**src/rtl/pcie_wr_burst_bridge.sv**
```systemverilog
// Avalon-MM write bridge: buffers single-beat writes from the DMA ring and merges an
// aligned, contiguous 32B pair into one 2-beat burst toward the PCIe Hard IP TX slave.
module pcie_wr_burst_bridge #(
    parameter int ADDR_WIDTH = 64,
    parameter int DATA_WIDTH = 256,
    parameter int FIFO_DEPTH = 8,
    parameter int MERGE_WAIT = 4
) (
    input  logic                    clk,
    input  logic                    rst_n,
    input  logic [ADDR_WIDTH-1:0]   s_address,
    input  logic [DATA_WIDTH-1:0]   s_writedata,
    input  logic [DATA_WIDTH/8-1:0] s_byteenable,
    input  logic                    s_write,
    output logic                    s_waitrequest,
    output logic [ADDR_WIDTH-1:0]   m_address,
    output logic [DATA_WIDTH-1:0]   m_writedata,
    output logic [DATA_WIDTH/8-1:0] m_byteenable,
    output logic [1:0]              m_burstcount,
    output logic                    m_write,
    input  logic                    m_waitrequest,
    output logic                    status_idle,
    output logic [31:0]             stat_merged,
    output logic [31:0]             stat_single,
    output logic [31:0]             stat_timeout
);
    localparam int BEW = DATA_WIDTH / 8;
    localparam int PW  = $clog2(FIFO_DEPTH);
    localparam int LW  = PW + 1;
    localparam int TW  = (MERGE_WAIT > 0) ? $clog2(MERGE_WAIT + 1) : 1;
    localparam logic [TW-1:0] TMR_LAST = (MERGE_WAIT > 0) ? TW'(MERGE_WAIT - 1) : '0;
    localparam bit HOLD_EN = (MERGE_WAIT > 0);

    typedef enum logic [1:0] {ST_IDLE, ST_HOLD, ST_BEAT0, ST_BEAT1} state_t;

    logic [ADDR_WIDTH-1:0] r_fifo_addr [FIFO_DEPTH];
    logic [DATA_WIDTH-1:0] r_fifo_data [FIFO_DEPTH];
    logic [BEW-1:0]        r_fifo_be   [FIFO_DEPTH];
    logic [PW-1:0]         r_wr_ptr, r_rd_ptr;
    logic [LW-1:0]         r_level;
    logic [TW-1:0]         r_timer;
    state_t                r_state, w_state_nxt;

    logic [ADDR_WIDTH-1:0] r_m_address;
    logic [DATA_WIDTH-1:0] r_m_writedata;
    logic [BEW-1:0]        r_m_byteenable;
    logic [1:0]            r_m_burstcount;
    logic                  r_m_write;
    logic [31:0]           r_stat_merged, r_stat_single, r_stat_timeout;

    logic                  w_full, w_push, w_pop;
    logic [PW-1:0]         w_rd_ptr1;
    logic                  w_head_elig, w_pair;
    logic                  w_ld_single, w_ld_burst2, w_ld_beat1, w_done;
    logic                  w_inc_single, w_inc_merged, w_inc_timeout, w_tmr_clr;

    // Full is taken from the registered level, so a same-cycle pop never opens the slot early.
    assign w_full        = (r_level == LW'(FIFO_DEPTH));
    assign w_push        = s_write && !w_full;
    assign s_waitrequest = w_full;
    assign w_rd_ptr1     = r_rd_ptr + PW'(1);

    assign w_head_elig = (r_fifo_addr[r_rd_ptr][5:0] == 6'd0) && (&r_fifo_be[r_rd_ptr]);
    assign w_pair      = w_head_elig && (r_level >= LW'(2))
                      && (r_fifo_addr[w_rd_ptr1] == r_fifo_addr[r_rd_ptr] + ADDR_WIDTH'(32))
                      && (&r_fifo_be[w_rd_ptr1]);

    always_ff @(posedge clk) begin
        if (w_push) begin
            r_fifo_addr[r_wr_ptr] <= s_address;
            r_fifo_data[r_wr_ptr] <= s_writedata;
            r_fifo_be[r_wr_ptr]   <= s_byteenable;
        end
    end

    always_ff @(posedge clk or negedge rst_n) begin
        if (!rst_n) begin
            r_wr_ptr <= '0;
            r_rd_ptr <= '0;
            r_level  <= '0;
        end else begin
            if (w_push) r_wr_ptr <= r_wr_ptr + PW'(1);
            if (w_pop)  r_rd_ptr <= w_rd_ptr1;
            case ({w_push, w_pop})
                2'b10:   r_level <= r_level + LW'(1);
                2'b01:   r_level <= r_level - LW'(1);
                default: ;
            endcase
        end
    end

    always_ff @(posedge clk or negedge rst_n) begin
        if (!rst_n) r_state <= ST_IDLE;
        else        r_state <= w_state_nxt;
    end

    always_comb begin
        w_state_nxt   = r_state;
        w_ld_single   = 1'b0;
        w_ld_burst2   = 1'b0;
        w_ld_beat1    = 1'b0;
        w_done        = 1'b0;
        w_pop         = 1'b0;
        w_inc_single  = 1'b0;
        w_inc_merged  = 1'b0;
        w_inc_timeout = 1'b0;
        w_tmr_clr     = 1'b0;
        case (r_state)
            ST_IDLE: begin
                if (r_level != '0) begin
                    if (w_pair) begin
                        w_ld_burst2 = 1'b1;
                        w_state_nxt = ST_BEAT0;
                    end else if (HOLD_EN && w_head_elig && (r_level == LW'(1))) begin
                        w_tmr_clr   = 1'b1;
                        w_state_nxt = ST_HOLD;
                    end else begin
                        w_ld_single = 1'b1;
                        w_state_nxt = ST_BEAT0;
                    end
                end
            end
            ST_HOLD: begin
                if (r_level >= LW'(2)) begin
                    w_ld_burst2 = w_pair;
                    w_ld_single = !w_pair;
                    w_state_nxt = ST_BEAT0;
                end else if (r_timer == TMR_LAST) begin
                    w_ld_single   = 1'b1;
                    w_inc_timeout = 1'b1;
                    w_state_nxt   = ST_BEAT0;
                end
            end
            ST_BEAT0: begin
                if (!m_waitrequest) begin
                    w_pop = 1'b1;
                    if (r_m_burstcount == 2'd2) begin
                        w_ld_beat1  = 1'b1;
                        w_state_nxt = ST_BEAT1;
                    end else begin
                        w_done       = 1'b1;
                        w_inc_single = 1'b1;
                        w_state_nxt  = ST_IDLE;
                    end
                end
            end
            ST_BEAT1: begin
                if (!m_waitrequest) begin
                    w_pop        = 1'b1;
                    w_done       = 1'b1;
                    w_inc_merged = 1'b1;
                    w_state_nxt  = ST_IDLE;
                end
            end
            default: w_state_nxt = ST_IDLE;
        endcase
    end

    always_ff @(posedge clk or negedge rst_n) begin
        if (!rst_n)              r_timer <= '0;
        else if (w_tmr_clr)      r_timer <= '0;
        else if (r_state == ST_HOLD) r_timer <= r_timer + TW'(1);
    end

    // Beat 1 reuses the burst start address; only data and byte enables advance.
    always_ff @(posedge clk or negedge rst_n) begin
        if (!rst_n) begin
            r_m_address    <= '0;
            r_m_writedata  <= '0;
            r_m_byteenable <= '0;
            r_m_burstcount <= '0;
            r_m_write      <= 1'b0;
        end else if (w_ld_single || w_ld_burst2) begin
            r_m_address    <= r_fifo_addr[r_rd_ptr];
            r_m_writedata  <= r_fifo_data[r_rd_ptr];
            r_m_byteenable <= r_fifo_be[r_rd_ptr];
            r_m_burstcount <= w_ld_burst2 ? 2'd2 : 2'd1;
            r_m_write      <= 1'b1;
        end else if (w_ld_beat1) begin
            r_m_writedata  <= r_fifo_data[w_rd_ptr1];
            r_m_byteenable <= r_fifo_be[w_rd_ptr1];
        end else if (w_done) begin
            r_m_write      <= 1'b0;
        end
    end

    always_ff @(posedge clk or negedge rst_n) begin
        if (!rst_n) begin
            r_stat_merged  <= '0;
            r_stat_single  <= '0;
            r_stat_timeout <= '0;
        end else begin
            if (w_inc_merged)  r_stat_merged  <= r_stat_merged + 32'd1;
            if (w_inc_single)  r_stat_single  <= r_stat_single + 32'd1;
            if (w_inc_timeout) r_stat_timeout <= r_stat_timeout + 32'd1;
        end
    end

    assign m_address    = r_m_address;
    assign m_writedata  = r_m_writedata;
    assign m_byteenable = r_m_byteenable;
    assign m_burstcount = r_m_burstcount;
    assign m_write      = r_m_write;
    assign status_idle  = (r_level == '0) && (r_state == ST_IDLE);
    assign stat_merged  = r_stat_merged;
    assign stat_single  = r_stat_single;
    assign stat_timeout = r_stat_timeout;

endmodule

```
**config.mk**
```make
export PLATFORM = asap7
export DESIGN_NAME = pcie_wr_burst_bridge
export DESIGN_NICKNAME = d
export VERILOG_FILES = /design/src/rtl/pcie_wr_burst_bridge.sv
export SDC_FILE = /design/constraint.sdc
export NUM_CORES = 2
export LEC_CHECK = 0
export BUFFER_PORTS_ARGS = -buffer_cell BUFx2_ASAP7_75t_R
export CORE_MARGIN = 1.5
export CORE_UTILIZATION = 30
export CORNER = TC
export DETAILED_ROUTE_END_ITERATION = 10
export SYNTH_ARGS = -nofsm -noshare
export SYNTH_HDL_FRONTEND = slang
export SYNTH_SLANG_ARGS = --single-unit
```
**constraint.sdc**
```tcl
# times in ps, capacitances in fF
create_clock -name clk -period 1200 [get_ports clk]
set_clock_uncertainty 15 [all_clocks]
set_input_delay 120 -clock clk [delete_from_list [all_inputs] [get_ports clk]]
set_output_delay 120 -clock clk [all_outputs]
set_load 10 [all_outputs]
```
* Yosys cells after proc, flatten, opt, wreduce, memory -nomap -nowiden *
Memories as Yosys holds them, arrays and structs flattened.
Cells that the tools add are included.

storage, ports and cells
  register bits after elaboration = 466
  bits in writable memories = 2816
  word-level logic and storage cells = 112
  memories kept = 3

memory list
  memory       depth  width  rd ports  clocked after memory_dff  wr ports  line  source
  r_fifo_data  8      256    2         0                         1         37    logic [DATA_WIDTH-1:0] r_fifo_data [FIFO_DEPTH];
  r_fifo_addr  8      64     2         0                         1         36    logic [ADDR_WIDTH-1:0] r_fifo_addr [FIFO_DEPTH];
  r_fifo_be    8      32     2         0                         1         38    logic [BEW-1:0] r_fifo_be [FIFO_DEPTH];

operators by class
  $add $sub $neg = 9
  magnitude comparators = 1
  equality and inequality tests = 15
  mux-type cells = 48
  reduce and logical (&&, ||, !) cells = 23

operators by type and width
  kind                     count
  $mux W256                2
  $add A32 B1 Y32 const B  3
  $add A64 B6 Y64 const B  1
  $eq A64 B64 Y1           1
  $mux W32                 2
  $reduce_and A32 Y1       2
  $mux W1                  28
  $mux W2                  9
  $add A3 B1 Y3 const B    3
  $eq A2 B2 Y1 const B     4
  $pmux W2 S4              1
  $pmux W4 S2              1
  $reduce_bool A2 Y1       4
  $logic_and A1 B1 Y1      7
  $logic_not A6 Y1         1
  $mux W3                  2
  $ne A2 B2 Y1 const B     3
  $pmux W1 S2              3
  $add A4 B1 Y4 const B    1
  $eq A2 B1 Y1 const B     2
  $eq A4 B1 Y1 const B     1
  $eq A4 B4 Y1 const B     1
  $ge A4 B2 Y1 const B     1
  $logic_not A4 Y1         1
  other kinds (11)         12

* Longest topological paths before layout *
An unclocked memory read counts as a cell.

  depth in word-level cells = 12
  mapped depth = 18
  mapped depth without buffers = 12

* Worst setup path after synthesis *
OpenSTA, ideal clock, no wires.

  path kind = in2reg
  start point = input port m_waitrequest
  end point = register r_stat_merged[31], in the netlist stat_merged[31]
  setup time = 26.2 ps
  arrival = 683.8 ps
  required time = 1158.8 ps
  setup slack = 475.0 ps
  stages = 12
  path through = OR5x1 > OR5x1 > OR5x1 > OR5x1 > OR3x1 > OR4x1 > OR5x1 > OR4x1 > OR3x1 > OR3x1 > OR2x2 > XNOR2x1

on the way
  word-level cells in the longest chain between the ends = 2

RTL lines
  what                    line  source
  start: declaration      21    input logic m_waitrequest,
  $mux W1                 148   if (!m_waitrequest) begin
  $mux W1                 108   case (r_state)
  end signal: assignment  193   if (w_inc_merged) r_stat_merged <= r_stat_merged + 32'd1;
  end: declaration        49    logic [31:0] r_stat_merged, r_stat_single, r_stat_timeout;

Every way passes these cells.
A chain may end at the register's enable or synchronous reset.

* Worst setup path in the final report *
  start point = register r_rd_ptr[1]
  end point = register r_m_byteenable[10], in the netlist m_byteenable[10]

on the way
  word-level cells in the longest chain between the ends = 11
  elaborated cells between the ends (all ways) = 27

RTL lines
  what                                                     line  source
  start: declaration                                       39    logic [PW-1:0] r_wr_ptr, r_rd_ptr;
  start signal: assignment                                 83    if (w_pop) r_rd_ptr <= w_rd_ptr1;
  branches (longest 11 deep; another with $mem_v2 Z8 W64)  -
  end signal: assignment                                   176   r_m_byteenable <= r_fifo_be[r_rd_ptr];
  end signal: assignment                                   181   r_m_byteenable <= r_fifo_be[w_rd_ptr1];
  end: declaration                                         46    logic [BEW-1:0] r_m_byteenable;

Several ways; the timed one is not identified. The select of a mux whose other input is x is not followed.

==> results.toml <==
[sta]
fmax_mhz = 933
worstMarginPinSlew_ps = 347
fin_crit_ps = 1072
maxSlewHeadroom = -0.0859
fin_crit_sh = 0.893
fin_setup_tns_ps = 0
finalHoldViolCount = 0
setup_viol = 0
rsz0062_at_grt = "false"
drv_slew = 118
worst_slack_ps = 128

[routing]
wl_mm = 76.5
drtIter0Drc = 5157
avgRoutedWirePerCell_um = 3.35
vias = 195000
antenna_left = 0
vias_per_cell = 8.54
drt_first_pass_iters = 5
drc = 0

[clock_network]
cts.path.max_buffers = 4
clkSinkCount = 3282
cts_buffers = 193
cts_resized = 0
clock_latency_ps = 158
cts_tree = "built"
postCtsSetupBuffers = 0
htreeDepth = 4
path_clk_slew_ps = 18
clockRootBuffer = "BUFx24"

[cells_and_area]
drive_gt1_frac = 0.289
syn_to_final_growth_pct = 10.1
nNetsFinal = 21900
diodes = 0
stdcell_area_um2 = 2760

[power_and_ir_drop]
powerDensity_nw_per_um2 = 8530
p_leak_nw = 2170
ir_drop_uv = 3670
total_power_mw = 23.6

[die]
dieArea_um2 = 8920
die_x_um = 94.5
fp.dieH_um = 94.5
fp-row-count = 338
io-pin-count = 809
core-area_um2 = 8340
initial_utilization = 0.301

[global_route]
gr-total-overflow = 0
grt_max_degree = 159
grt_pass1_vias = 165000
grt.total_usage = 0.0978
grt_pass1_wl_mm = 108

[setup_path]
end_kind = "flip-flop"
critPathArrivalTime_ps = 1177
crit_required_ps = 1305
worstSetupPathType = "flip-flop to flip-flop"
critPathLaunchType = "flip-flop"
worstPathMaxFanout = 127

[synth]
synthFlopType = "DFFHQNx1"
ys_seq_elements = 3282
yosys_warnings = 1
syn_inst = 19900
syn_area_um2 = 2510
synth_cell_types = 40
syn_avg_cell_area_um2 = 0.126
async_flop_share = 0.142
yosysSeqAreaShare = 0.398

[run_status]
violations = "max-slew violations"
status = "finished, violations left"

[place]
io_buffers = 808
dp_slack_ps = 186
gp_congestion = 0.574
post_dp_cell_area_um2 = 2540
hpwl_mm = 47.7

[run]
maxCapViolCount = 0

[hold_path]
hold_class = "input pin to flip-flop"
cells by family (layout without fill, tap and decap cells):
kind of cell,count (synthesis),in the layout,synth area share
simple gates,6129,6129,0.216
buf+inv,3212,4489,0.0763
compound gates,7128,7128,0.299
flops,3282,3282,0.398
other cells,1,466,0.0000174
xor+xnor,173,173,0.0111
path summary, 6_finish.rpt:
path	depth (start not counted)	slack, ps	end	from
max reg2reg	17	128	m_byteenable[10]$_DFFE_PN0P_	r_rd_ptr[1]$_DFFE_PN0P_
max	17	128	m_byteenable[10]$_DFFE_PN0P_	r_rd_ptr[1]$_DFFE_PN0P_
max in group asynchronous	5	911	stat_merged[12]$_DFFE_PN0P_	rst_n
min reg2reg	2	42	stat_single[1]$_DFFE_PN0P_	stat_single[0]$_DFFE_PN0P_
min in group asynchronous	4	41	m_writedata[80]$_DFFE_PN0P_	rst_n
min	4	34	r_fifo_be[1][27]$_DFFE_PP_	s_byteenable[27]
critical path, stage by stage (launching register included):
cell,delay [ps]
DFFASRHQNx1,81
BUFx10,48
BUFx6f,82
AND2x2,52
AOI21x1,22
AO32x1,36
OR3x1,25
OR4x1,28
OR4x1,31
NOR3x1,27
OAI21x1,19
AND2x2,37
NOR2x1,66
BUFx6f,57
BUFx10,35
BUFx24,33
OA211x2,95
AOI21x1,15
cell type report:
class / count / area, µm²
multi-input cells: 13400 / 1320
fillers: 37600 / 5580
tie cells: 466 / 20.4
clock buffers: 293 / 102
clock inverters: 67 / 10.9
well taps: 1186 / 34.6
inverters: 1467 / 64.3
flip-flops and latches: 3282 / 998
repair buffers: 2662 / 211
cell usage in the layout (no fill, tap or decap), drive strengths merged, types with 16 or more instances in the layout:
| master | n |
|---|---|
| OR5 | 33 |
| TIEHI | 466 |
| OA211 | 1445 |
| CKINVDC | 16 |
| DFFHQN | 2816 |
| OR4 | 59 |
| AND2 | 612 |
| OA222 | 254 |
| OA22 | 204 |
| DFFASRHQN | 466 |
| OAI21 | 320 |
| NOR2 | 2902 |
| XNOR2 | 142 |
| OAI22 | 140 |
| AOI21 | 215 |
| AND4 | 69 |
| XOR2 | 31 |
| AO22 | 71 |
| AO21 | 3987 |
| NAND2 | 1105 |
| AO222 | 65 |
| OR3 | 640 |
| AND5 | 16 |
| AOI211 | 50 |
| NOR3 | 19 |
| AND3 | 408 |
| AO32 | 28 |
| BUF | 2955 |
| INV | 1518 |
| OR2 | 255 |
| AO221 | 106 |
| OA21 | 195 |
routing by layer:
| metal | GRT usage | wire [µm] | vias up |
|---|---|---|---|
| M4 | 0.0223 | 8750 | 1127 |
| M7 | 0 | 0 | - |
| M6 | 0.0000276 | 8 | 0 |
| M3 | 0.198 | 36300 | 13000 |
| M1 | - | - | 71200 |
| M2 | 0.242 | 29900 | 110000 |
| M5 | 0.0121 | 1540 | 12 |
registers in the layout, summed over array words and instances, names as in the netlist, 32 cells and up:
register / cells
m_address: 64
m_byteenable: 32
m_writedata: 256
r_fifo_addr: 512
r_fifo_be: 256
r_fifo_data: 2048
stat_merged: 32
stat_single: 32
stat_timeout: 32
power by group:
part,total [mW],switching [mW],internal [mW]
Combinational,12.6,6.45,6.19
Clock,3.22,1.28,1.94
Sequential,7.71,1.49,6.22
per-stage QoR:
| step | hold WS (ps) | utilization | cells |
|---|---|---|---|
| 6_report | 34.4 | 0.331 | 22900 |
| 5_1_grt | 22.3 | 0.331 | 22900 |
| 4_1_cts | 0.0526 | 0.331 | 22800 |
| 3_5_place_dp | 50.8 | 0.304 | 21000 |
| 3_3_place_gp | 49.6 | 0.304 | 21000 |
| 2_1_floorplan | 47.0 | - | 20400 |
synthesized netlist by cell type (5+ instances only):
master | n | area, µm²
AOI211x1 | 50 | 8.75
XNOR2x2 | 141 | 22.6
OR4x1 | 59 | 6.02
AND4x1 | 69 | 7.04
OA211x2 | 1445 | 169
NOR3x1 | 19 | 3.05
AO211x2 | 12 | 2.80
OA21x2 | 195 | 19.9
AND2x2 | 612 | 53.5
AOI22x1 | 6 | 0.875
OA222x2 | 254 | 44.4
NOR2x1 | 2902 | 254
AO33x2 | 15 | 2.19
DFFASRHQNx1 | 466 | 177
AO21x1 | 3987 | 349
AOI21x1 | 215 | 25.1
AO221x1 | 106 | 15.5
AND5x1 | 16 | 1.87
OR2x2 | 255 | 22.3
OA22x2 | 204 | 29.7
INVx1 | 1467 | 64.2
BUFx2 | 1743 | 127
AO22x1 | 71 | 9.32
AO222x2 | 65 | 11.4
NAND2x1 | 1105 | 96.7
AND3x1 | 408 | 35.7
OAI21x1 | 320 | 37.3
NAND3x1 | 11 | 1.76
AO32x1 | 28 | 3.27
OR5x1 | 33 | 3.85
AOI221x1 | 7 | 1.43
OAI22x1 | 140 | 20.4
AO31x2 | 5 | 1.17
XOR2x2 | 31 | 4.97
OR3x1 | 640 | 56.0
DFFHQNx1 | 2816 | 821
what timing repair did:
item,4_1_cts,5_1_grt
setup endpoints to repair,0,0
hold buffers,1486,0
hold endpoints to repair,2849,0
Note: power is estimated with default switching activity, not from simulation.
